This design was run with a modified .lib file in place of the original IHP SG13G2 PDK's. Gate delays, capacitances and power were changed (see the excerpt below), so these are not the results of the original IHP SG13G2. The PDK's .lef, .gds and wire RC files are unchanged.

--- src/rtl/rr_scan_arbiter_pkg.sv ---
// Shared definitions for the round-robin scan arbiter.
// It holds the FSM state encoding, the requester count, the index and hold-counter
// widths, and a one-hot decode helper.
package rr_scan_arbiter_pkg;

   localparam int unsigned NUM_REQ = 4;
   localparam int unsigned IDX_W   = 2;
   localparam int unsigned HOLD_W  = 4;

   typedef enum logic [1:0] {
      IDLE  = 2'd0,
      GRANT = 2'd1,
      GAP   = 2'd2
   } state_t;

   // Decode a requester index into a one-hot grant vector.
   function automatic logic [NUM_REQ-1:0] onehot(input logic [IDX_W-1:0] idx);
      return NUM_REQ'(1) << idx;
   endfunction

endpackage

--- src/rtl/rr_scan_arbiter_rr_pick.sv ---
// Combinational round-robin winner search.
// The search starts one past the previous owner and wraps, so the previous owner
// is checked last.
// Ports:
//   req    - request vector
//   last   - index of the most recent owner
//   any    - high when at least one request is active
//   winner - index of the selected requester; equals last when any is low
module rr_pick
   import rr_scan_arbiter_pkg::*;
(
   input  logic [NUM_REQ-1:0] req,
   input  logic [IDX_W-1:0]   last,
   output logic               any,
   output logic [IDX_W-1:0]   winner
);

   logic [IDX_W-1:0] idx;

   // First active request in the order last+1, last+2, last+3, last (mod 4).
   always_comb begin
      any    = 1'b0;
      winner = last;
      idx    = '0;
      for (int unsigned k = 1; k <= NUM_REQ; k++) begin
         idx = last + IDX_W'(k);
         if (!any && req[idx]) begin
            any    = 1'b1;
            winner = idx;
         end
      end
   end

endmodule

--- src/rtl/rr_scan_arbiter.sv ---
// Four-way round-robin arbiter with a bounded hold time.
// An owner keeps the grant while its request stays high, for at most MAX_HOLD
// cycles. A grant that ends is always followed by one cycle with no grant.
// Ports:
//   clk     - clock, rising edge
//   reset   - asynchronous, active-high reset
//   req     - level requests from requesters 3..0
//   grant   - one-hot grant, zero when there is no owner
//   sel     - index of the current owner, held after the grant ends
//   busy    - high whenever grant is non-zero
//   preempt - one-cycle pulse after a grant is withdrawn because MAX_HOLD expired
module rr_scan_arbiter
   import rr_scan_arbiter_pkg::*;
#(
   parameter int unsigned MAX_HOLD = 8
)
(
   input  logic               clk,
   input  logic               reset,
   input  logic [NUM_REQ-1:0] req,
   output logic [NUM_REQ-1:0] grant,
   output logic [IDX_W-1:0]   sel,
   output logic               busy,
   output logic               preempt
);

   localparam logic [HOLD_W-1:0] HOLD_LIMIT = HOLD_W'(MAX_HOLD);

   state_t             state, state_nxt;
   logic [HOLD_W-1:0]  hold_cnt, hold_cnt_nxt;
   logic [IDX_W-1:0]   last, last_nxt;
   logic [NUM_REQ-1:0] grant_nxt;
   logic [IDX_W-1:0]   sel_nxt;
   logic               busy_nxt;
   logic               preempt_nxt;

   logic               pick_any;
   logic [IDX_W-1:0]   pick_winner;

   rr_pick u_rr_pick (
      .req    (req),
      .last   (last),
      .any    (pick_any),
      .winner (pick_winner)
   );

   // State and output registers.
   always_ff @(posedge clk or posedge reset) begin
      if (reset) begin
         state    <= IDLE;
         hold_cnt <= '0;
         last     <= IDX_W'(NUM_REQ - 1);
         grant    <= '0;
         sel      <= '0;
         busy     <= 1'b0;
         preempt  <= 1'b0;
      end else begin
         state    <= state_nxt;
         hold_cnt <= hold_cnt_nxt;
         last     <= last_nxt;
         grant    <= grant_nxt;
         sel      <= sel_nxt;
         busy     <= busy_nxt;
         preempt  <= preempt_nxt;
      end
   end

   // Next-state and next-output logic. In GRANT, last is the current owner.
   always_comb begin
      state_nxt    = state;
      hold_cnt_nxt = hold_cnt;
      last_nxt     = last;
      grant_nxt    = '0;
      sel_nxt      = sel;
      busy_nxt     = 1'b0;
      preempt_nxt  = 1'b0;

      unique case (state)
         IDLE, GAP: begin
            if (pick_any) begin
               state_nxt    = GRANT;
               last_nxt     = pick_winner;
               sel_nxt      = pick_winner;
               grant_nxt    = onehot(pick_winner);
               busy_nxt     = 1'b1;
               hold_cnt_nxt = HOLD_W'(1);
            end else begin
               state_nxt    = IDLE;
               hold_cnt_nxt = '0;
            end
         end
         GRANT: begin
            if (req[last] && (hold_cnt < HOLD_LIMIT)) begin
               grant_nxt    = grant;
               busy_nxt     = 1'b1;
               hold_cnt_nxt = hold_cnt + HOLD_W'(1);
            end else begin
               // A release at the hold limit counts as voluntary; only a
               // still-asserted request is a forced withdrawal.
               state_nxt    = GAP;
               hold_cnt_nxt = '0;
               preempt_nxt  = req[last];
            end
         end
         default: begin
            state_nxt    = IDLE;
            hold_cnt_nxt = '0;
         end
      endcase
   end

endmodule

--- config.mk ---
export PLATFORM = ihp-sg13g2
export DESIGN_NAME = rr_scan_arbiter
export DESIGN_NICKNAME = d
export VERILOG_FILES = /design/src/rtl/rr_scan_arbiter_pkg.sv /design/src/rtl/rr_scan_arbiter_rr_pick.sv /design/src/rtl/rr_scan_arbiter.sv
export SDC_FILE = /design/constraint.sdc
export NUM_CORES = 1
export LEC_CHECK = 0
export ABC_AREA = 0
export BUFFER_PORTS_ARGS = -buffer_cell sg13g2_buf_4
export CAP_MARGIN = 20
export CELL_PAD_IN_SITES_DETAIL_PLACEMENT = 1
export CELL_PAD_IN_SITES_GLOBAL_PLACEMENT = 1
export CORE_AREA = 18 18 81 84
export DETAILED_ROUTE_END_ITERATION = 7
export DIE_AREA = 0 0 99 102
export LIB_FILES = /design/modified/sg13g2_stdcell_typ_1p20V_25C.lib
export PLACE_DENSITY_LB_ADDON = 0.1
export SYNTH_ARGS = -nofsm -noshare
export SYNTH_HDL_FRONTEND = slang
export SYNTH_SLANG_ARGS = --single-unit
--- constraint.sdc ---
create_clock -name clk -period 1.1 [get_ports clk]
set_input_delay 0 -clock clk [delete_from_list [all_inputs] [get_ports clk]]
set_output_delay 0 -clock clk [all_outputs]
set_load 0.1 [all_outputs]
--- ihp-sg13g2_excerpts/config.mk ---
# Some lines of ihp-sg13g2/config.mk
# The design's config.mk overrides what is set with ?=.
export DONT_USE_CELLS += \
sg13g2_lgcp_1 \
sg13g2_sighold \
sg13g2_slgcp_1 \
sg13g2_dfrbp_2
export IO_PLACER_V ?= Metal2
export IO_PLACER_H ?= Metal3
export CORE_MARGIN ?= 17.5
export PLACE_DENSITY ?= 0.65
export MIN_ROUTING_LAYER    ?= Metal2
export MAX_ROUTING_LAYER    ?= Metal5
--- ihp-sg13g2_excerpts/tech.lef ---
# Some lines of ihp-sg13g2/lef/sg13g2_tech.lef
LAYER Metal1
  TYPE ROUTING ;
  DIRECTION HORIZONTAL ;
  PITCH 0.42 ;
  WIDTH 0.16 ;
END Metal1
LAYER Metal2
  TYPE ROUTING ;
  DIRECTION VERTICAL ;
  PITCH 0.48 ;
  WIDTH 0.20 ;
END Metal2
LAYER Metal3
  TYPE ROUTING ;
  DIRECTION HORIZONTAL ;
  PITCH 0.42 ;
  WIDTH 0.20 ;
END Metal3
LAYER Metal4
  TYPE ROUTING ;
  DIRECTION VERTICAL ;
  PITCH 0.48 ;
  WIDTH 0.20 ;
END Metal4
LAYER Metal5
  TYPE ROUTING ;
  DIRECTION HORIZONTAL ;
  PITCH 0.42 ;
  WIDTH 0.20 ;
END Metal5
# Some lines of ihp-sg13g2/lef/sg13g2_stdcell.lef
SITE CoreSite
  CLASS CORE ;
  SIZE 0.48 BY 3.78 ;
END CoreSite
--- ihp-sg13g2_excerpts/setRC.tcl ---
# Some lines of ihp-sg13g2/setRC.tcl
# kohm/um and pF/um, for estimates until the routed wires are extracted.
set_layer_rc -layer Metal2 -resistance 2.53519E-03 -capacitance 1.69121E-04
set_layer_rc -layer Metal3 -resistance 1.54329E-03 -capacitance 1.82832E-04
set_layer_rc -layer Metal4 -resistance 6.31424E-04 -capacitance 1.66454E-04
set_layer_rc -layer Metal5 -resistance 6.84051E-04 -capacitance 8.57431E-05
set_wire_rc -signal -resistance 2.07259E-03 -capacitance 1.73072E-04
set_wire_rc -clock -resistance 2.48603E-03 -capacitance 1.44812E-04
--- ihp-sg13g2_excerpts/modified/cells.lib ---
/* modified .lib: these are not the original PDK's values */
/* An excerpt, not the whole library; the values are the modified ones that the flow read. It holds,
   for a selection of cell families, the type with the most total area after synthesis (run 1). Some
   cells of the worst setup path after synthesis (run 1) are included. Some of that path's arcs have
   their delay table, with only the index points near the path's slews and loads. Where several
   tables fit an arc's edges, the slowest sets its delay; tables that set no delay on this path are
   left out. The other tables are samples, cut to their first index points. Everything else is left
   out. */
/* /design/modified/sg13g2_stdcell_typ_1p20V_25C.lib (modified) */
library (sg13g2_stdcell_typ_1p20V_25C) {
  delay_model : table_lookup;
  capacitive_load_unit (1,pf);
  leakage_power_unit : "1pW";
  time_unit : "1ns";
  voltage_unit : "1V";
  input_threshold_pct_fall : 50;
  input_threshold_pct_rise : 50;
  nom_voltage : 1.2;
  output_threshold_pct_fall : 50;
  output_threshold_pct_rise : 50;
  slew_lower_threshold_pct_fall : 20;
  slew_lower_threshold_pct_rise : 20;
  slew_upper_threshold_pct_fall : 80;
  slew_upper_threshold_pct_rise : 80;
  power_lut_template (POWER_7x7ds1) {
    variable_1 : input_transition_time;
    variable_2 : total_output_net_capacitance;
  }
  lu_table_template (TIMING_DELAY_7x7ds1) {
    variable_1 : input_net_transition;
    variable_2 : total_output_net_capacitance;
  }
  power_lut_template (passive_POWER_7x1ds1) {
    variable_1 : input_transition_time;
  }
  cell (sg13g2_a21oi_1) {
    area : 9.072;
    cell_leakage_power : 68.6862;
    pin (Y) {
      direction : "output";
      function : "!((A1*A2)+B1)";
      timing () {
        related_pin : "B1";
        timing_sense : negative_unate;
        timing_type : combinational;
        when : "(A1 * !A2)";
        cell_rise (TIMING_DELAY_7x7ds1) {
          index_1 ("0.0966, 0.174");
          index_2 ("0.001, 0.0234, 0.039");
          values ( \
            "0.0814806, 0.242956, 0.346497", \
            "0.100392, 0.281264, 0.385885" \
          );
        }
      }
      internal_power () {
        related_pin : "B1";
        rise_power (POWER_7x7ds1) {
          index_1 ("0.0186, 0.0966, 0.174");
          index_2 ("0.001, 0.0234");
          values ( \
            "0.00169768, 0.0020364", \
            "0.00165268, 0.00184801", \
            "0.00176926, 0.00179006" \
          );
        }
      }
    }
    pin (A1) {
      direction : "input";
      capacitance : 0.00283308;
    }
    pin (A2) {
      direction : "input";
      capacitance : 0.00286652;
    }
    pin (B1) {
      direction : "input";
      capacitance : 0.00270559;
    }
  }
  cell (sg13g2_and3_1) {
    area : 12.7008;
    cell_leakage_power : 74.7976;
    pin (X) {
      direction : "output";
      function : "(A*B*C)";
      timing () {
        related_pin : "A";
        timing_sense : positive_unate;
        timing_type : combinational;
        cell_rise (TIMING_DELAY_7x7ds1) {
          index_1 ("0.0186, 0.0966");
          index_2 ("0.001, 0.0234");
          values ( \
            "0.0764153, 0.140682", \
            "0.103445, 0.168145" \
          );
        }
      }
    }
    pin (A) {
      direction : "input";
      capacitance : 0.00213;
    }
    pin (B) {
      direction : "input";
      capacitance : 0.0021121;
    }
    pin (C) {
      direction : "input";
      capacitance : 0.00211888;
    }
  }
  cell (sg13g2_buf_8) {
    area : 23.5872;
    cell_leakage_power : 685.763;
    pin (X) {
      direction : "output";
      function : "A";
      timing () {
        related_pin : "A";
        timing_sense : positive_unate;
        timing_type : combinational;
        cell_rise (TIMING_DELAY_7x7ds1) {
          index_1 ("0.0186, 0.0966");
          index_2 ("0.001, 0.1872, 0.312");
          values ( \
            "0.0474898, 0.109404, 0.146691", \
            "0.0796267, 0.142541, 0.179701" \
          );
        }
      }
    }
    pin (A) {
      direction : "input";
      capacitance : 0.0077092;
    }
  }
  cell (sg13g2_dfrbpq_1) {
    area : 48.9888;
    cell_leakage_power : 382.887;
    pin (Q) {
      direction : "output";
      function : "IQ";
      timing () {
        related_pin : "CLK";
        timing_sense : non_unate;
        timing_type : rising_edge;
        cell_rise (TIMING_DELAY_7x7ds1) {
          index_1 ("0.0186, 0.0966");
          index_2 ("0.039, 0.0648, 0.108");
          values ( \
            "0.37347, 0.474806, 0.64336", \
            "0.427419, 0.528251, 0.696916" \
          );
        }
      }
    }
    pin (CLK) {
      direction : "input";
      capacitance : 0.00218805;
      internal_power () {
        rise_power (passive_POWER_7x1ds1) {
          index_1 ("0.0186, 0.0966");
          values ( \
            "0.00927931, 0.00895482" \
          );
        }
      }
    }
    pin (D) {
      direction : "input";
      capacitance : 0.0011215;
    }
    pin (RESET_B) {
      direction : "input";
      capacitance : 0.00401846;
    }
    ff (IQ,IQN) {
      clear : "RESET_B'";
      clocked_on : "CLK";
      next_state : "D";
    }
  }
  cell (sg13g2_inv_1) {
    area : 5.4432;
    cell_leakage_power : 30.2415;
    pin (Y) {
      direction : "output";
      function : "!(A)";
      timing () {
        related_pin : "A";
        timing_sense : negative_unate;
        timing_type : combinational;
        cell_rise (TIMING_DELAY_7x7ds1) {
          index_1 ("0.0186, 0.0966");
          index_2 ("0.001, 0.0234");
          values ( \
            "0.0168631, 0.0696155", \
            "0.0326634, 0.104451" \
          );
        }
      }
    }
    pin (A) {
      direction : "input";
      capacitance : 0.00306817;
    }
  }
  cell (sg13g2_mux4_1) {
    area : 38.1024;
    cell_leakage_power : 492.874;
    pin (X) {
      direction : "output";
      function : "(A0*(!S0*!S1))+(A1*(S0*!S1))+(A2*(!S0*S1))+(A3*(S0*S1))";
      timing () {
        related_pin : "A0";
        timing_sense : positive_unate;
        timing_type : combinational;
        cell_rise (TIMING_DELAY_7x7ds1) {
          index_1 ("0.0186, 0.0966");
          index_2 ("0.001, 0.0234");
          values ( \
            "0.111369, 0.175912", \
            "0.138061, 0.202713" \
          );
        }
      }
    }
    pin (A0) {
      direction : "input";
      capacitance : 0.0020868;
    }
    pin (A1) {
      direction : "input";
      capacitance : 0.00206981;
    }
    pin (A2) {
      direction : "input";
      capacitance : 0.00208579;
    }
    pin (A3) {
      direction : "input";
      capacitance : 0.00213211;
    }
    pin (S0) {
      direction : "input";
      capacitance : 0.00618659;
    }
    pin (S1) {
      direction : "input";
      capacitance : 0.00376354;
    }
  }
  cell (sg13g2_nand2_1) {
    area : 7.2576;
    cell_leakage_power : 43.0602;
    pin (Y) {
      direction : "output";
      function : "!(A*B)";
      timing () {
        related_pin : "A";
        timing_sense : negative_unate;
        timing_type : combinational;
        cell_rise (TIMING_DELAY_7x7ds1) {
          index_1 ("0.0186, 0.0966, 0.174");
          index_2 ("0.001, 0.0234, 0.039");
          values ( \
            "0.0288519, 0.110313, 0.165222", \
            "0.0555061, 0.164482, 0.22135", \
            "0.0688077, 0.207401, 0.271061" \
          );
        }
      }
      internal_power () {
        related_pin : "B";
        rise_power (POWER_7x7ds1) {
          index_1 ("0.0186, 0.0966, 0.174");
          index_2 ("0.001, 0.0234, 0.039");
          values ( \
            "0.00130434, 0.001403, 0.00138649", \
            "0.00120234, 0.00131197, 0.00131545", \
            "0.00128013, 0.00127074, 0.00129555" \
          );
        }
      }
    }
    pin (A) {
      direction : "input";
      capacitance : 0.00239532;
    }
    pin (B) {
      direction : "input";
      capacitance : 0.00247184;
    }
  }
  cell (sg13g2_nor2_1) {
    area : 7.2576;
    pin (Y) {
      direction : "output";
      function : "!(A+B)";
      timing () {
        related_pin : "A";
        timing_sense : negative_unate;
        timing_type : combinational;
        cell_fall (TIMING_DELAY_7x7ds1) {
          index_1 ("0.174, 0.3294, 0.6408");
          index_2 ("0.001, 0.0234, 0.039");
          values ( \
            "0.0791504, 0.188788, 0.240441", \
            "0.103162, 0.252339, 0.318114", \
            "0.135572, 0.345794, 0.435265" \
          );
        }
      }
    }
    pin (A) {
      direction : "input";
      capacitance : 0.00352719;
    }
    pin (B) {
      direction : "input";
      capacitance : 0.00338611;
    }
  }
  cell (sg13g2_nor3_2) {
    area : 16.3296;
    cell_leakage_power : 111.426;
    pin (Y) {
      direction : "output";
      function : "!(A+B+C)";
    }
    pin (A) {
      direction : "input";
      capacitance : 0.00668124;
    }
    pin (B) {
      direction : "input";
      capacitance : 0.00667209;
    }
    pin (C) {
      direction : "input";
      capacitance : 0.00646335;
    }
  }
  cell (sg13g2_o21ai_1) {
    area : 9.072;
    cell_leakage_power : 86.1152;
    pin (Y) {
      direction : "output";
      function : "!((A1+A2)*B1)";
      timing () {
        related_pin : "A1";
        timing_sense : negative_unate;
        timing_type : combinational;
        cell_rise (TIMING_DELAY_7x7ds1) {
          index_1 ("0.0186, 0.0966");
          index_2 ("0.001, 0.0234, 0.039");
          values ( \
            "0.0494627, 0.165484, 0.244928", \
            "0.0705577, 0.189464, 0.269117" \
          );
        }
      }
    }
    pin (A1) {
      direction : "input";
      capacitance : 0.00333783;
    }
    pin (A2) {
      direction : "input";
      capacitance : 0.00330719;
    }
    pin (B1) {
      direction : "input";
      capacitance : 0.00317753;
    }
  }
  cell (sg13g2_or2_1) {
    area : 9.072;
    cell_leakage_power : 68.937;
    pin (X) {
      direction : "output";
      function : "(A+B)";
      timing () {
        related_pin : "A";
        timing_sense : positive_unate;
        timing_type : combinational;
        cell_rise (TIMING_DELAY_7x7ds1) {
          index_1 ("0.0186, 0.0966");
          index_2 ("0.001, 0.0234, 0.039");
          values ( \
            "0.0563667, 0.122341, 0.165774", \
            "0.0935304, 0.160028, 0.203514" \
          );
        }
      }
    }
    pin (A) {
      direction : "input";
      capacitance : 0.00246875;
    }
    pin (B) {
      direction : "input";
      capacitance : 0.00229712;
    }
  }
  cell (sg13g2_xnor2_1) {
    area : 14.5152;
    cell_leakage_power : 151.918;
    pin (Y) {
      direction : "output";
      function : "!(A^B)";
      timing () {
        related_pin : "A";
        timing_sense : non_unate;
        timing_type : combinational;
        cell_rise (TIMING_DELAY_7x7ds1) {
          index_1 ("0.0186, 0.0966");
          index_2 ("0.001, 0.0234");
          values ( \
            "0.0484125, 0.165909", \
            "0.0729246, 0.194539" \
          );
        }
      }
    }
    pin (A) {
      direction : "input";
      capacitance : 0.00494718;
    }
    pin (B) {
      direction : "input";
      capacitance : 0.00447771;
    }
  }
}
The following results are with the modified .lib, not the original.
# Word level (Yosys, flattened, before mapping)
# Cells that the tools add are included.
op_classes:
  add_sub_neg: 4
  magnitude_cmp: 5
  eq_ne: 3
  n_shift: 1
  mux: 30
  n_reduce_logical: 10
ops:
  columns: ["op", "count"]
  rows:
  - ["one-hot mux 4 bit (2 select lines)", 2]
  - ["2-to-1 mux 1 bit", 14]
  - ["less-than comparator 2 x 3 -> 1 bit, second input constant", 4]
  - ["2-to-1 mux 4 bit", 3]
  - ["2-to-1 mux 2 bit", 5]
  - ["binary-select mux 1 bit (select 2 bit)", 4]
  - ["adder 2 bit, second input constant", 2]
  - ["adder 4 x 1 -> 4 bit, second input constant", 1]
  - ["logical AND 1 bit", 4]
  - ["less-than comparator 4 bit, second input constant", 1]
  - ["one-hot mux 2 bit (2 select lines)", 1]
  - ["left shift 1 x 2 -> 4 bit, first input constant", 1]
  - ["logical NOT 1 bit", 3]
  - ["adder 2 x 1 -> 2 bit, second input constant", 1]
  - ["equality test 2 x 1 -> 1 bit, second input constant", 1]
  - ["equality test 2 bit, second input constant", 1]
  - ["logical NOT 2 bit", 1]
  - ["inequality test 2 bit, second input constant", 1]
  - ["one-hot mux 1 bit (2 select lines)", 1]
  - ["AND reduction 2 bit", 1]
  - ["OR reduction 2 bit", 1]
word_totals:
  regBits: 16
  input_bits: 6
  output_inout_bits: 8
  wordCells: 60

# Longest topological paths before layout
# Gate-level depths: netlist (run 1).
logic_depth:
  word_depth: 16
  ltp_mapped: 5
  depth_no_buf: 4

# Cells and area by module
# A second synthesis (run 1) with hierarchy kept.
unflattened:
  cells_unflattened: 70
  area_unflattened_um2: 1348.1
by_module_without_submodules:
  columns: ["mod", "n_inst", "cells_each", "area_each_um2", "seq_area_each_um2"]
  rows:
  - ["rr_scan_arbiter", 1, 56, 1197.5, 783.8]
  - ["rr_pick", 1, 14, 150.6, 0.0]

# Worst setup path after synthesis (run 1)
# OpenSTA, ideal clock, no wires.
synth_path:
  path_type: "register -> register"
  startpoint: "register, netlist name sel[0]"
  endpoint: "register sel[0]"
  setup_time_ns: 0.182
  t_arrival_ns: 0.846
  required_time_ns: 0.918
  setup_slack_ns: 0.072
  stages_incl_launch_ff: 3
  path_buffers: 0
  synth_period_minus_slack_ns: 1.028
  cell_sequence: "dfrbpq_1 -> nor2_1 -> a21oi_1"
synth_lines:
  columns: ["element", "line", "source"]
  rows:
  - ["to (signal assigned)", "rr_scan_arbiter.sv:62", "sel <= sel_nxt;"]
  - ["to (decl)", "rr_scan_arbiter.sv:22", "output logic [IDX_W-1:0] sel,"]

# Worst setup path after layout (run 1)
layout_path:
  startpoint: "register last[1]"
  endpoint: "register grant[1]"
layout_via:
  elab_chain_cells: 16
  word_cells_on_any_way: 30
  classes_between: "3 x add/sub; 1 x eq/ne; 1 x shift; 18 x mux; 7 x reduce/logical"
layout_rtl:
  columns: ["element", "line", "source"]
  rows:
  - ["from (decl)", "rr_scan_arbiter.sv:31", "logic [IDX_W-1:0] last, last_nxt;"]
  - ["from (signal assigned)", "rr_scan_arbiter.sv:52", "last <= IDX_W'(NUM_REQ - 1);"]
  - ["from (signal assigned)", "rr_scan_arbiter.sv:60", "last <= last_nxt;"]
  - ["adder 2 x 1 -> 2 bit", "rr_scan_arbiter_rr_pick.sv:26", "idx = last + IDX_W'(k);"]
  - ["binary-select mux 1 bit (select 2 bit)", "rr_scan_arbiter_rr_pick.sv:27", "if (!any && req[idx]) begin"]
  - ["2-to-1 mux 1 bit (implied by the code)", "rr_scan_arbiter_rr_pick.sv:27", null]
  - ["2-to-1 mux 1 bit", "rr_scan_arbiter_rr_pick.sv:27", null]
  - ["logical NOT 1 bit", "rr_scan_arbiter_rr_pick.sv:27", null]
  - ["logical AND 1 bit", "rr_scan_arbiter_rr_pick.sv:27", null]
  - ["2-to-1 mux 1 bit", "rr_scan_arbiter_rr_pick.sv:27", null]
  - ["logical NOT 1 bit", "rr_scan_arbiter_rr_pick.sv:27", null]
  - ["logical AND 1 bit", "rr_scan_arbiter_rr_pick.sv:27", null]
  - ["2-to-1 mux 1 bit", "rr_scan_arbiter_rr_pick.sv:27", null]
  - ["logical NOT 1 bit", "rr_scan_arbiter_rr_pick.sv:27", null]
  - ["logical AND 1 bit", "rr_scan_arbiter_rr_pick.sv:27", null]
  - ["2-to-1 mux 2 bit", "rr_scan_arbiter_rr_pick.sv:27", null]
  - ["left shift 1 x 2 -> 4 bit", "rr_scan_arbiter_pkg.sv:18", "return NUM_REQ'(1) << idx;"]
  - ["2-to-1 mux 4 bit", "rr_scan_arbiter.sv:80", "if (pick_any) begin"]
  - ["one-hot mux 4 bit (2 select lines)", "rr_scan_arbiter.sv:78", "unique case (state)"]
  - ["to (signal assigned)", "rr_scan_arbiter.sv:61", "grant <= grant_nxt;"]
  - ["to (decl)", "rr_scan_arbiter.sv:21", "output logic [NUM_REQ-1:0] grant,"]
# Parallel ways exist; a longest one is shown, timed or not. The select of a mux whose other input is x is not followed.
# A chain may end at the register's enable or synchronous reset.

# Cells and area after synthesis (run 1), for the excerpt's cell types
synth_cells_by_type:
  columns: ["lib_cell", "count", "area_um2"]
  rows:
  - ["dfrbpq_1", 16, 783.8]
  - ["nand2_1", 8, 58.1]
  - ["a21oi_1", 5, 45.4]
  - ["o21ai_1", 5, 45.4]
  - ["and3_1", 3, 38.1]
  - ["mux4_1", 1, 38.1]
  - ["nor3_2", 2, 32.7]
  - ["nor2_1", 4, 29.0]
  - ["xnor2_1", 2, 29.0]
  - ["inv_1", 5, 27.2]
  - ["buf_8", 1, 23.6]
  - ["or2_1", 2, 18.1]
  - ["types not in the excerpt (10)", 16, 174.2]
  - ["all cells", 70, 1342.7]

# Cell delays on the worst setup path before layout (run 1)
# OpenSTA, ideal clock, no wires.
synth_path_start:
  path_type: "register -> register"
  launch_clock_arrival_ns: 0.0000
synth_arcs:
  columns: ["lib_cell", "arc", "edge_in_out", "input_transition_ns", "fanout", "load_cap_pF", "cell_delay_ns"]
  rows:
  - ["dfrbpq_1", "CLK -> Q", "rise -> rise", 0.0000, 2, 0.1035, 0.6130]
  - ["nor2_1", "A -> Y", "rise -> fall", 0.5981, 1, 0.0026, 0.1459]
  - ["a21oi_1", "B1 -> Y", "fall -> rise", 0.1171, 1, 0.0011, 0.0873]
synth_path_end:
  t_arrival_ns: 0.8462
  required_time_ns: 0.9178
  setup_slack_ns: 0.0716

The following results are with the modified .lib, not the original.
==> results of run 1 <==
[sequential cells by signal, indices dropped and copies added, names as in the netlist]
name and cells:
preempt 1, hold_cnt 4, sel 2, last 2
grant 4, state 2, busy 1
[path summary, 6_finish.rpt]
| path | startpoint | endpoint | slack [ns] | cells after the start |
|---|---|---|---|---|
| max in group asynchronous | reset | state[0] | 0.72 | 3 |
| worst min register to register | hold_cnt[3] | preempt | 0.36 | 1 |
| worst max-delay path | last[1] | grant[1] | 0.08 | 5 |
| min in group clk | req[3] | preempt | 0.18 | 3 |
| worst max register to register | last[1] | grant[1] | 0.08 | 5 |
| worst min-delay path | reset | grant[2] | 0.12 | 2 |
[per-layer routing]
metal / vias to the layer above / share of wire, % / GRT usage [%] / wire (um)
Metal5: - / 0 / 0 / 0
Metal4: 0 / 0.21 / 0 / 5
Metal3: 2 / 45 / 5.723 / 1046
Metal2: 257 / 55 / 9.591 / 1289
Metal1: 302 / - / - / -
[where the power goes]
part,switching (uW),internal (uW)
clock,116,75.4
sequential,85.1,929
combinational,677,278
total,878,1280
[kinds of logic after synthesis]
group                     count (synthesis)  share of synthesized area (%)
and+or+nand+nor                          31                          22.57
DFF                                      16                          58.38
AOI/OAI and AO/OA                        13                          9.595
buffers and inverters                     7                          4.459
xor gates and xnor gates                  2                          2.162
muxes                                     1                          2.838
[metrics by stage]
stage	hold slack [ns]	cells	setup WS [ns]	cell area, um^2
detailed placement	0.2933	87	0.02182	1542
CTS	0.1244	92	0.0003282	1588
global route	0.1177	97	-0.004141	1647
global placement	0.2941	87	0.02662	1542
floorplan	0.2547	70	0.07157	1343
finish	0.1228	97	0.07553	1647
[worst max-delay path: cells and delay by family (launching register included)]
kind                   cells  cell delay, ns
and+or+nand+nor            1            0.15
buffers and inverters      2            0.17
AOI/OAI and AO/OA          2            0.26
DFF                        1            0.28
[cell type report]
cell class	count	area share, %
Sequential cell	16	47.69
Multi-Input combinational cell	47	31.61
Timing Repair Buffer	24	16.30
Clock buffer	5	2.753
Inverter	5	1.652
[cell usage after synthesis, drive strengths merged]
| library cell | instances | area [um^2] |
|---|---|---|
| nor2b | 1 | 9.072 |
| nor4 | 1 | 21.77 |
| mux4 | 1 | 38.10 |
| and3 | 3 | 38.10 |
| and2 | 3 | 27.22 |
| nor3 | 4 | 50.80 |
| a21oi | 5 | 45.36 |
| dfrbpq | 16 | 783.8 |
| nand2 | 8 | 58.06 |
| nand2b | 2 | 18.14 |
| or3 | 1 | 12.70 |
| buf | 2 | 32.66 |
| a21o | 3 | 38.10 |
| inv | 5 | 27.22 |
| nand3 | 1 | 9.072 |
| or2 | 3 | 29.03 |
| xnor2 | 2 | 29.03 |
| nor2 | 4 | 29.03 |
| o21ai | 5 | 45.36 |
[repair_timing]
| item | CTS | global route |
|---|---|---|
| endpoints found under the setup margin | 0 | 9 |
| setup buffers | 0 | 5 |
| resized for setup | 0 | 6 |
==> flow_summary.json, run 1 <==
{
  "path_class": "flop to flop",
  "start_kind": "flop",
  "antenna_left": 0,
  "finalMaxSlewViolations": 0,
  "drt_iter0_drc": 31,
  "start_util_pct": 33.48,
  "grt_pass1_vias": 604,
  "syn_nets": 76,
  "area_growth_pct": 22.70,
  "drv_fanout": 0,
  "dp_hpwl_mm": 1.848,
  "regArea_um2": 785.6,
  "irDropWorstVdd_v": 0.006442,
  "die_h_um": 102,
  "routabilityCongestion": 0.4553,
  "path_cells": "buf_1 -> inv_1 -> a21oi_1 -> or3_1 -> a21o_1",
  "port_buffers": 13,
  "hold_viol": 0,
  "std_cell_rows": 17,
  "worstPathArrival_ns": 1.02,
  "yosysSeqAreaShare_pct": 58.38,
  "num-fill-cells": 281,
  "htreeDepth": 2,
  "num_io_pins": 14,
  "fin_nets": 105,
  "yosysWarnings": 1,
  "vias": 561,
  "clock_skew_ns": 0.009150,
  "taps": 0,
  "core-area_um2": 4010,
  "layout_commonest_cell": "dfrbpq_1",
  "cts_tree": "built",
  "worstMarginPinSlew_ns": 0.2034,
  "post-route-util_pct": 41.09,
  "syn_area_per_cell_um2": 19.18,
  "synth.distinct_cells": 22,
  "slowest_stage": "dfrbpq_1",
  "min_period_ns": 1.024,
  "wl_per_cell_um": 24.13,
  "slowest_delay_ns": 0.28,
  "syn_area_um2": 1343,
  "wl_mm": 2.341,
  "drive_gt1_share_pct": 28.87,
  "clk_pin_slew_worst_paths_ns": 0.04,
  "maxCapViolCount": 0,
  "vias_per_cell": 5.784,
  "synth_cells": 70,
  "clock_latency_ns": 0.16,
  "cts_hold_buf": 0,
  "slew_headroom_pct": 91.89,
  "drc": 0,
  "cts-buffers-inserted": 5,
  "first_pass_iters": 2,
  "p_leak_uw": 0.1153,
  "grt_max_degree": 9,
  "fmax_mhz": 976.1,
  "power.total_uw": 2160,
  "setup_tns_ns": 0,
  "gr-total-overflow": 0,
  "cts_buffer_depth": 2,
  "die-area_um2": 10100,
  "period_share_pct": 93.13,
  "finalSetupViolations": 0,
  "status": "finished clean",
  "antenna_found_initial": 0,
  "worst-path-max-fanout": 5,
  "die_x_um": 99,
  "timing.critical_path.required_ns": 1.09,
  "grt_use_total_pct": 3.734,
  "hold_path_class": "input port to asynchronous set/reset pin",
  "synth-seq-cells": 16,
  "p_per_area_nw_per_um2": 1311,
  "final_cell_mix": "dfrbpq_1, buf_4, buf_1",
  "clock-sinks": 16,
  "antenna_cells": 0,
  "grt_pass1_wl_mm": 3.873,
  "multi_input_area_um2": 520.7,
  "critPathCaptureType": "flop",
  "cts-root-buf": "buf_2"
}
Note: power is estimated with default switching activity, not from simulation.
==> run 2, diff against run 1 <==
--- a/config.mk
+++ b/config.mk
@@ -6,11 +6,12 @@
 export NUM_CORES = 1
 export LEC_CHECK = 0
 export ABC_AREA = 0
-export BUFFER_PORTS_ARGS = -buffer_cell sg13g2_buf_4
+export BUFFER_PORTS_ARGS = -buffer_cell sg13g2_buf_2
 export CAP_MARGIN = 20
 export CELL_PAD_IN_SITES_DETAIL_PLACEMENT = 1
 export CELL_PAD_IN_SITES_GLOBAL_PLACEMENT = 1
 export CORE_AREA = 18 18 81 84
+export CTS_BUF_LIST = sg13g2_buf_8
 export DETAILED_ROUTE_END_ITERATION = 7
 export DIE_AREA = 0 0 99 102
 export LIB_FILES = /design/modified/sg13g2_stdcell_typ_1p20V_25C.lib
The following results are with the modified .lib, not the original.
==> run 2 against run 1 <==
Non-clock buffer count is 2 lower. Sequential cell count is the same. Hold slack better by 0.057 ns. Register-to-register slack improved by 0.02 ns. Worst setup slack improved by 0.023 ns. Core utilization fell by 0.59 points. Combinational power fell by 7.6%. Via count shrank 1.1%. Critical path type unchanged.
==> flow_summary.json, run 2 (same netlist as run 1, synthesis figures left out) <==
{
  "num_io_pins": 14,
  "crit_start": "last[0]",
  "start_util_pct": 33.48,
  "clk_pin_slew_worst_paths_ns": 0.02,
  "instances_no_fill": 95,
  "antenna_left": 0,
  "dp_worst_setup_slack_ns": 0.05585,
  "worst-path-max-fanout": 5,
  "timing.critical_path.required_ns": 1.04,
  "worstSetupEndpoint": "grant[1]",
  "cts_hold_buf": 0,
  "drv_fanout": 0,
  "dp_hpwl_mm": 1.686,
  "first_pass_iters": 3,
  "status": "finished clean",
  "power.total_uw": 2305,
  "fmax_mhz": 998.6,
  "setup_tns_ns": 0,
  "worstMarginPinSlew_ns": 0.2108,
  "vias_per_cell": 5.842,
  "die-area_um2": 10100,
  "wl_mm": 2.181,
  "clock_skew_ns": 0.001625,
  "taps": 0,
  "period_share_pct": 91.04,
  "clock_latency_ns": 0.11,
  "largestRegisters": "grant x4, hold_cnt x4",
  "min_period_ns": 1.001,
  "critPathCaptureType": "flop",
  "path_class": "flop to flop",
  "p_leak_uw": 0.1154,
  "die_h_um": 102,
  "irDropWorstVdd_v": 0.01117,
  "grt_max_degree": 9,
  "final_area_um2": 1624,
  "finalSetupViolations": 0,
  "reg2reg_to": "grant[1]",
  "cts-buffers-inserted": 5,
  "cts_buffer_depth": 2,
  "hold_viol": 0,
  "placed_area_um2": 1471,
  "wl_per_cell_um": 22.96,
  "worstPathArrival_ns": 0.94,
  "gr-total-overflow": 0,
  "slew_headroom_pct": 91.59,
  "die_x_um": 99,
  "cts-root-buf": "buf_8",
  "p_per_area_nw_per_um2": 1419,
  "r2r_setup_slack_ns": 0.1,
  "port_buffers": 13,
  "maxCapViolCount": 0,
  "grt_pass1_wl_mm": 3.729,
  "drt_iter0_drc": 17,
  "layout_commonest_cell": "dfrbpq_1",
  "rsz0062_at_grt": "no",
  "routabilityCongestion": 0.4543,
  "r2r_cells": 4,
  "std_cell_rows": 17,
  "antenna_found_initial": 0,
  "fin_nets": 103,
  "antenna_cells": 0,
  "cts_tree": "built",
  "dp_cells": 87,
  "grt_use_total_pct": 3.452,
  "clock-sinks": 16,
  "hold_path_class": "input port to asynchronous set/reset pin",
  "drc": 0,
  "final_cell_mix": "dfrbpq_1, buf_2, buf_1",
  "grt_pass1_vias": 636,
  "finalMaxSlewViolations": 0,
  "vias": 555,
  "drive_gt1_share_pct": 26.32,
  "r2r_start": "last[0]",
  "htreeDepth": 2,
  "core-area_um2": 4010,
  "area_growth_pct": 20.95,
  "start_kind": "flop",
  "fin_ws_ns": 0.09859
}
-- run 2: changes by cell type in the layout (fill, tap and decap cells not counted), sizes merged --
cell	previous run	this run
buf	29	27
-- run 2: area by class of cell --
cell class | count | area, um^2
Inverter | 5 | 27.22
Timing Repair Buffer | 22 | 183.3
Sequential cell | 16 | 785.6
Clock buffer | 5 | 117.9
Multi-Input combinational cell | 47 | 509.8
Fill cell | 287 | 2386
-- run 2: worst min-delay path by stage --
stage | startpoint | endpoint | cells after the start | slack (ns)
2_1_floorplan | req[3] | preempt | 2 | 0.25
3_3_place_gp | reset | grant[2] | 2 | 0.30
3_5_place_dp | reset | grant[2] | 2 | 0.30
4_1_cts | reset | grant[2] | 2 | 0.18
5_1_grt | reset | grant[2] | 2 | 0.19
6_report | reset | grant[2] | 2 | 0.18
-- run 2: what timing repair did --
| item | CTS | global route |
|---|---|---|
| gates resized for setup | 0 | 3 |
| setup endpoints to repair | 0 | 4 |
| setup buffers | 0 | 3 |
-- run 2: worst max-delay path, cell delays in order, from the launching register on --
cell and delay (ns):
dfrbpq_2 0.28, nand2_1 0.10, and3_1 0.11, nor3_2 0.18
a21o_1 0.17
-- run 2: per-layer routing --
metal / track usage [%] / vias up / share of wire [%] / wire, um
Metal1: - / 300 / - / -
Metal2: 8.369 / 253 / 53 / 1149
Metal3: 5.686 / 2 / 47 / 1025
Metal4: 0 / 0 / 0.23 / 5
Metal5: 0 / - / 0 / 0
-- run 2: stage by stage --
stage | util [%] | hold WS [ns]
after CTS | 39.64 | 0.1803
final | 40.50 | 0.1796
after global routing | 40.50 | 0.1930
after detailed placement | 36.70 | 0.2979
after global placement | 36.70 | 0.2956
after floorplan | - | 0.2547
-- run 2: power by group --
part | internal (uW) | total (uW) | switching [uW]
registers | 933 | 1000 | 71.3
logic | 219 | 882 | 663
clock network | 280 | 419 | 139
total | 1430 | 2310 | 874
==> run 3, diff against run 2 <==
--- a/config.mk
+++ b/config.mk
@@ -16,6 +16,7 @@
 export DIE_AREA = 0 0 99 102
 export LIB_FILES = /design/modified/sg13g2_stdcell_typ_1p20V_25C.lib
 export PLACE_DENSITY_LB_ADDON = 0.1
+export REMOVE_ABC_BUFFERS = 1
 export SYNTH_ARGS = -nofsm -noshare
 export SYNTH_HDL_FRONTEND = slang
 export SYNTH_SLANG_ARGS = --single-unit
The following results are with the modified .lib, not the original.
==> run 3 against run 2 <==
Die area is the same. Sequential cell count is the same. Hold slack lost 0.0068 ns. Sequential power is essentially flat. Via count grew 0.36%. Non-clock buffer count is the same. First-iteration DRC count shrank 29%. Worst setup slack lost 0.046 ns. Core utilization shrank 0.090 points. Highest routed layer unchanged. Sequential share of layout area is essentially flat. Design area shrank 0.22%. Clock power shrank 1%.
==> flow_summary.json, run 3 (same netlist as run 1, synthesis figures left out) <==
{
  "die_h_um": 102,
  "p_leak_uw": 0.1160,
  "multi_input_area_um2": 504.4,
  "die_x_um": 99,
  "vias_per_cell": 5.863,
  "rsz0062_at_grt": "yes",
  "hold_viol": 0,
  "layout_commonest_cell": "dfrbpq_1",
  "area_growth_pct": 20.68,
  "fin_ws_ns": 0.05251,
  "drt_iter0_drc": 12,
  "grt_max_degree": 8,
  "setup_tns_ns": 0,
  "period_share_pct": 95.23,
  "slew_headroom_pct": 90.87,
  "start_util_pct": 33.48,
  "wl_mm": 2.340,
  "htreeDepth": 2,
  "fin_nets": 103,
  "wl_per_cell_um": 24.63,
  "clock_latency_ns": 0.11,
  "clk_pin_slew_worst_paths_ns": 0.02,
  "min_period_ns": 1.047,
  "status": "finished clean",
  "drv_fanout": 0,
  "clock-sinks": 16,
  "timing.critical_path.required_ns": 1.04,
  "r2r_setup_slack_ns": 0.05,
  "start_kind": "flop",
  "placed_area_um2": 1479,
  "cts_tree": "built",
  "std_cell_rows": 17,
  "final_cell_mix": "dfrbpq_1, buf_2, nand2_1",
  "finalSetupViolations": 0,
  "gr-total-overflow": 0,
  "cts-root-buf": "buf_8",
  "fmax_mhz": 954.7,
  "power.total_uw": 2309,
  "grt_pass1_vias": 623,
  "core-area_um2": 4010,
  "worstPathArrival_ns": 0.99,
  "worst-path-max-fanout": 5,
  "dp_worst_setup_slack_ns": 0.05859,
  "largestRegisters": "grant x4, hold_cnt x4",
  "finalMaxSlewViolations": 0,
  "p_per_area_nw_per_um2": 1425,
  "post-route-util_pct": 40.41,
  "path_class": "flop to flop",
  "num-fill-cells": 287,
  "cts_buffer_depth": 2,
  "grt_use_total_pct": 3.557,
  "cts_hold_buf": 0,
  "drive_gt1_share_pct": 26.32,
  "antenna_left": 0,
  "first_pass_iters": 4,
  "final_area_um2": 1620,
  "taps": 0,
  "antenna_cells": 0,
  "hold_path_class": "input port to asynchronous set/reset pin",
  "dp_hpwl_mm": 1.812,
  "vias": 557,
  "cts-buffers-inserted": 5,
  "clock_skew_ns": 0.0009230,
  "drc": 0,
  "routabilityCongestion": 0.4741,
  "critPathCaptureType": "flop",
  "antenna_found_initial": 0,
  "num_io_pins": 14,
  "grt_pass1_wl_mm": 3.772,
  "die-area_um2": 10100,
  "maxCapViolCount": 0,
  "worstMarginPinSlew_ns": 0.2290,
  "port_buffers": 13,
  "irDropWorstVdd_v": 0.005865,
  "regArea_um2": 783.8
}
[run 3: cell types whose count changed in the layout (fill, tap and decap cells not counted)]
cell	delta
a21oi_1	+1
dfrbpq_2	-1
dfrbpq_1	+1
buf_2	+2
a21oi_2	-1
buf_1	-2
[run 3: final timing paths]
path | startpoint | endpoint | depth (start not counted)
worst max-delay path | last[0] | grant[1] | 5
worst min-delay path | reset | grant[3] | 2
worst max register to register | last[0] | grant[1] | 5
worst min register to register | hold_cnt[2] | hold_cnt[3] | 2
max in group asynchronous | reset | state[1] | 3
min in group clk | req[3] | preempt | 3
[run 3: power by group]
part           switching, uW  internal (uW)
sequential              73.0            930
combinational            671            222
clock                    133            280
total                    877           1430
[run 3: per-stage QoR]
stage	instances	hold WS, ns
global route	95	0.1784
global placement	88	0.2892
floorplan	68	0.2547
CTS	93	0.1746
finish	95	0.1728
detailed placement	88	0.2937
[run 3: worst max-delay path: stages (launching register included)]
cell      delay (ns)
dfrbpq_1        0.30
nand2_1         0.13
and3_1          0.11
nor3_2          0.11
buf_2           0.10
a21o_1          0.12
[run 3: cell type report]
class / count / area share [%]
sequential: 16 / 48.38
multi-input combinational: 47 / 31.13
timing repair buffer: 22 / 11.53
clock buffer: 5 / 7.279
inverter: 5 / 1.680
[run 3: repair_timing]
| item | in CTS | in global routing |
|---|---|---|
| setup buffers | 0 | 2 |
| gates resized for setup | 0 | 1 |
| setup endpoints to repair | 0 | 6 |
[run 3: routing by layer]
metal	vias to the layer above	track usage (%)	routed length, um
Metal4	0	0	21
Metal1	302	-	-
Metal5	-	0	0
Metal3	2	5.574	1028
Metal2	253	8.980	1290
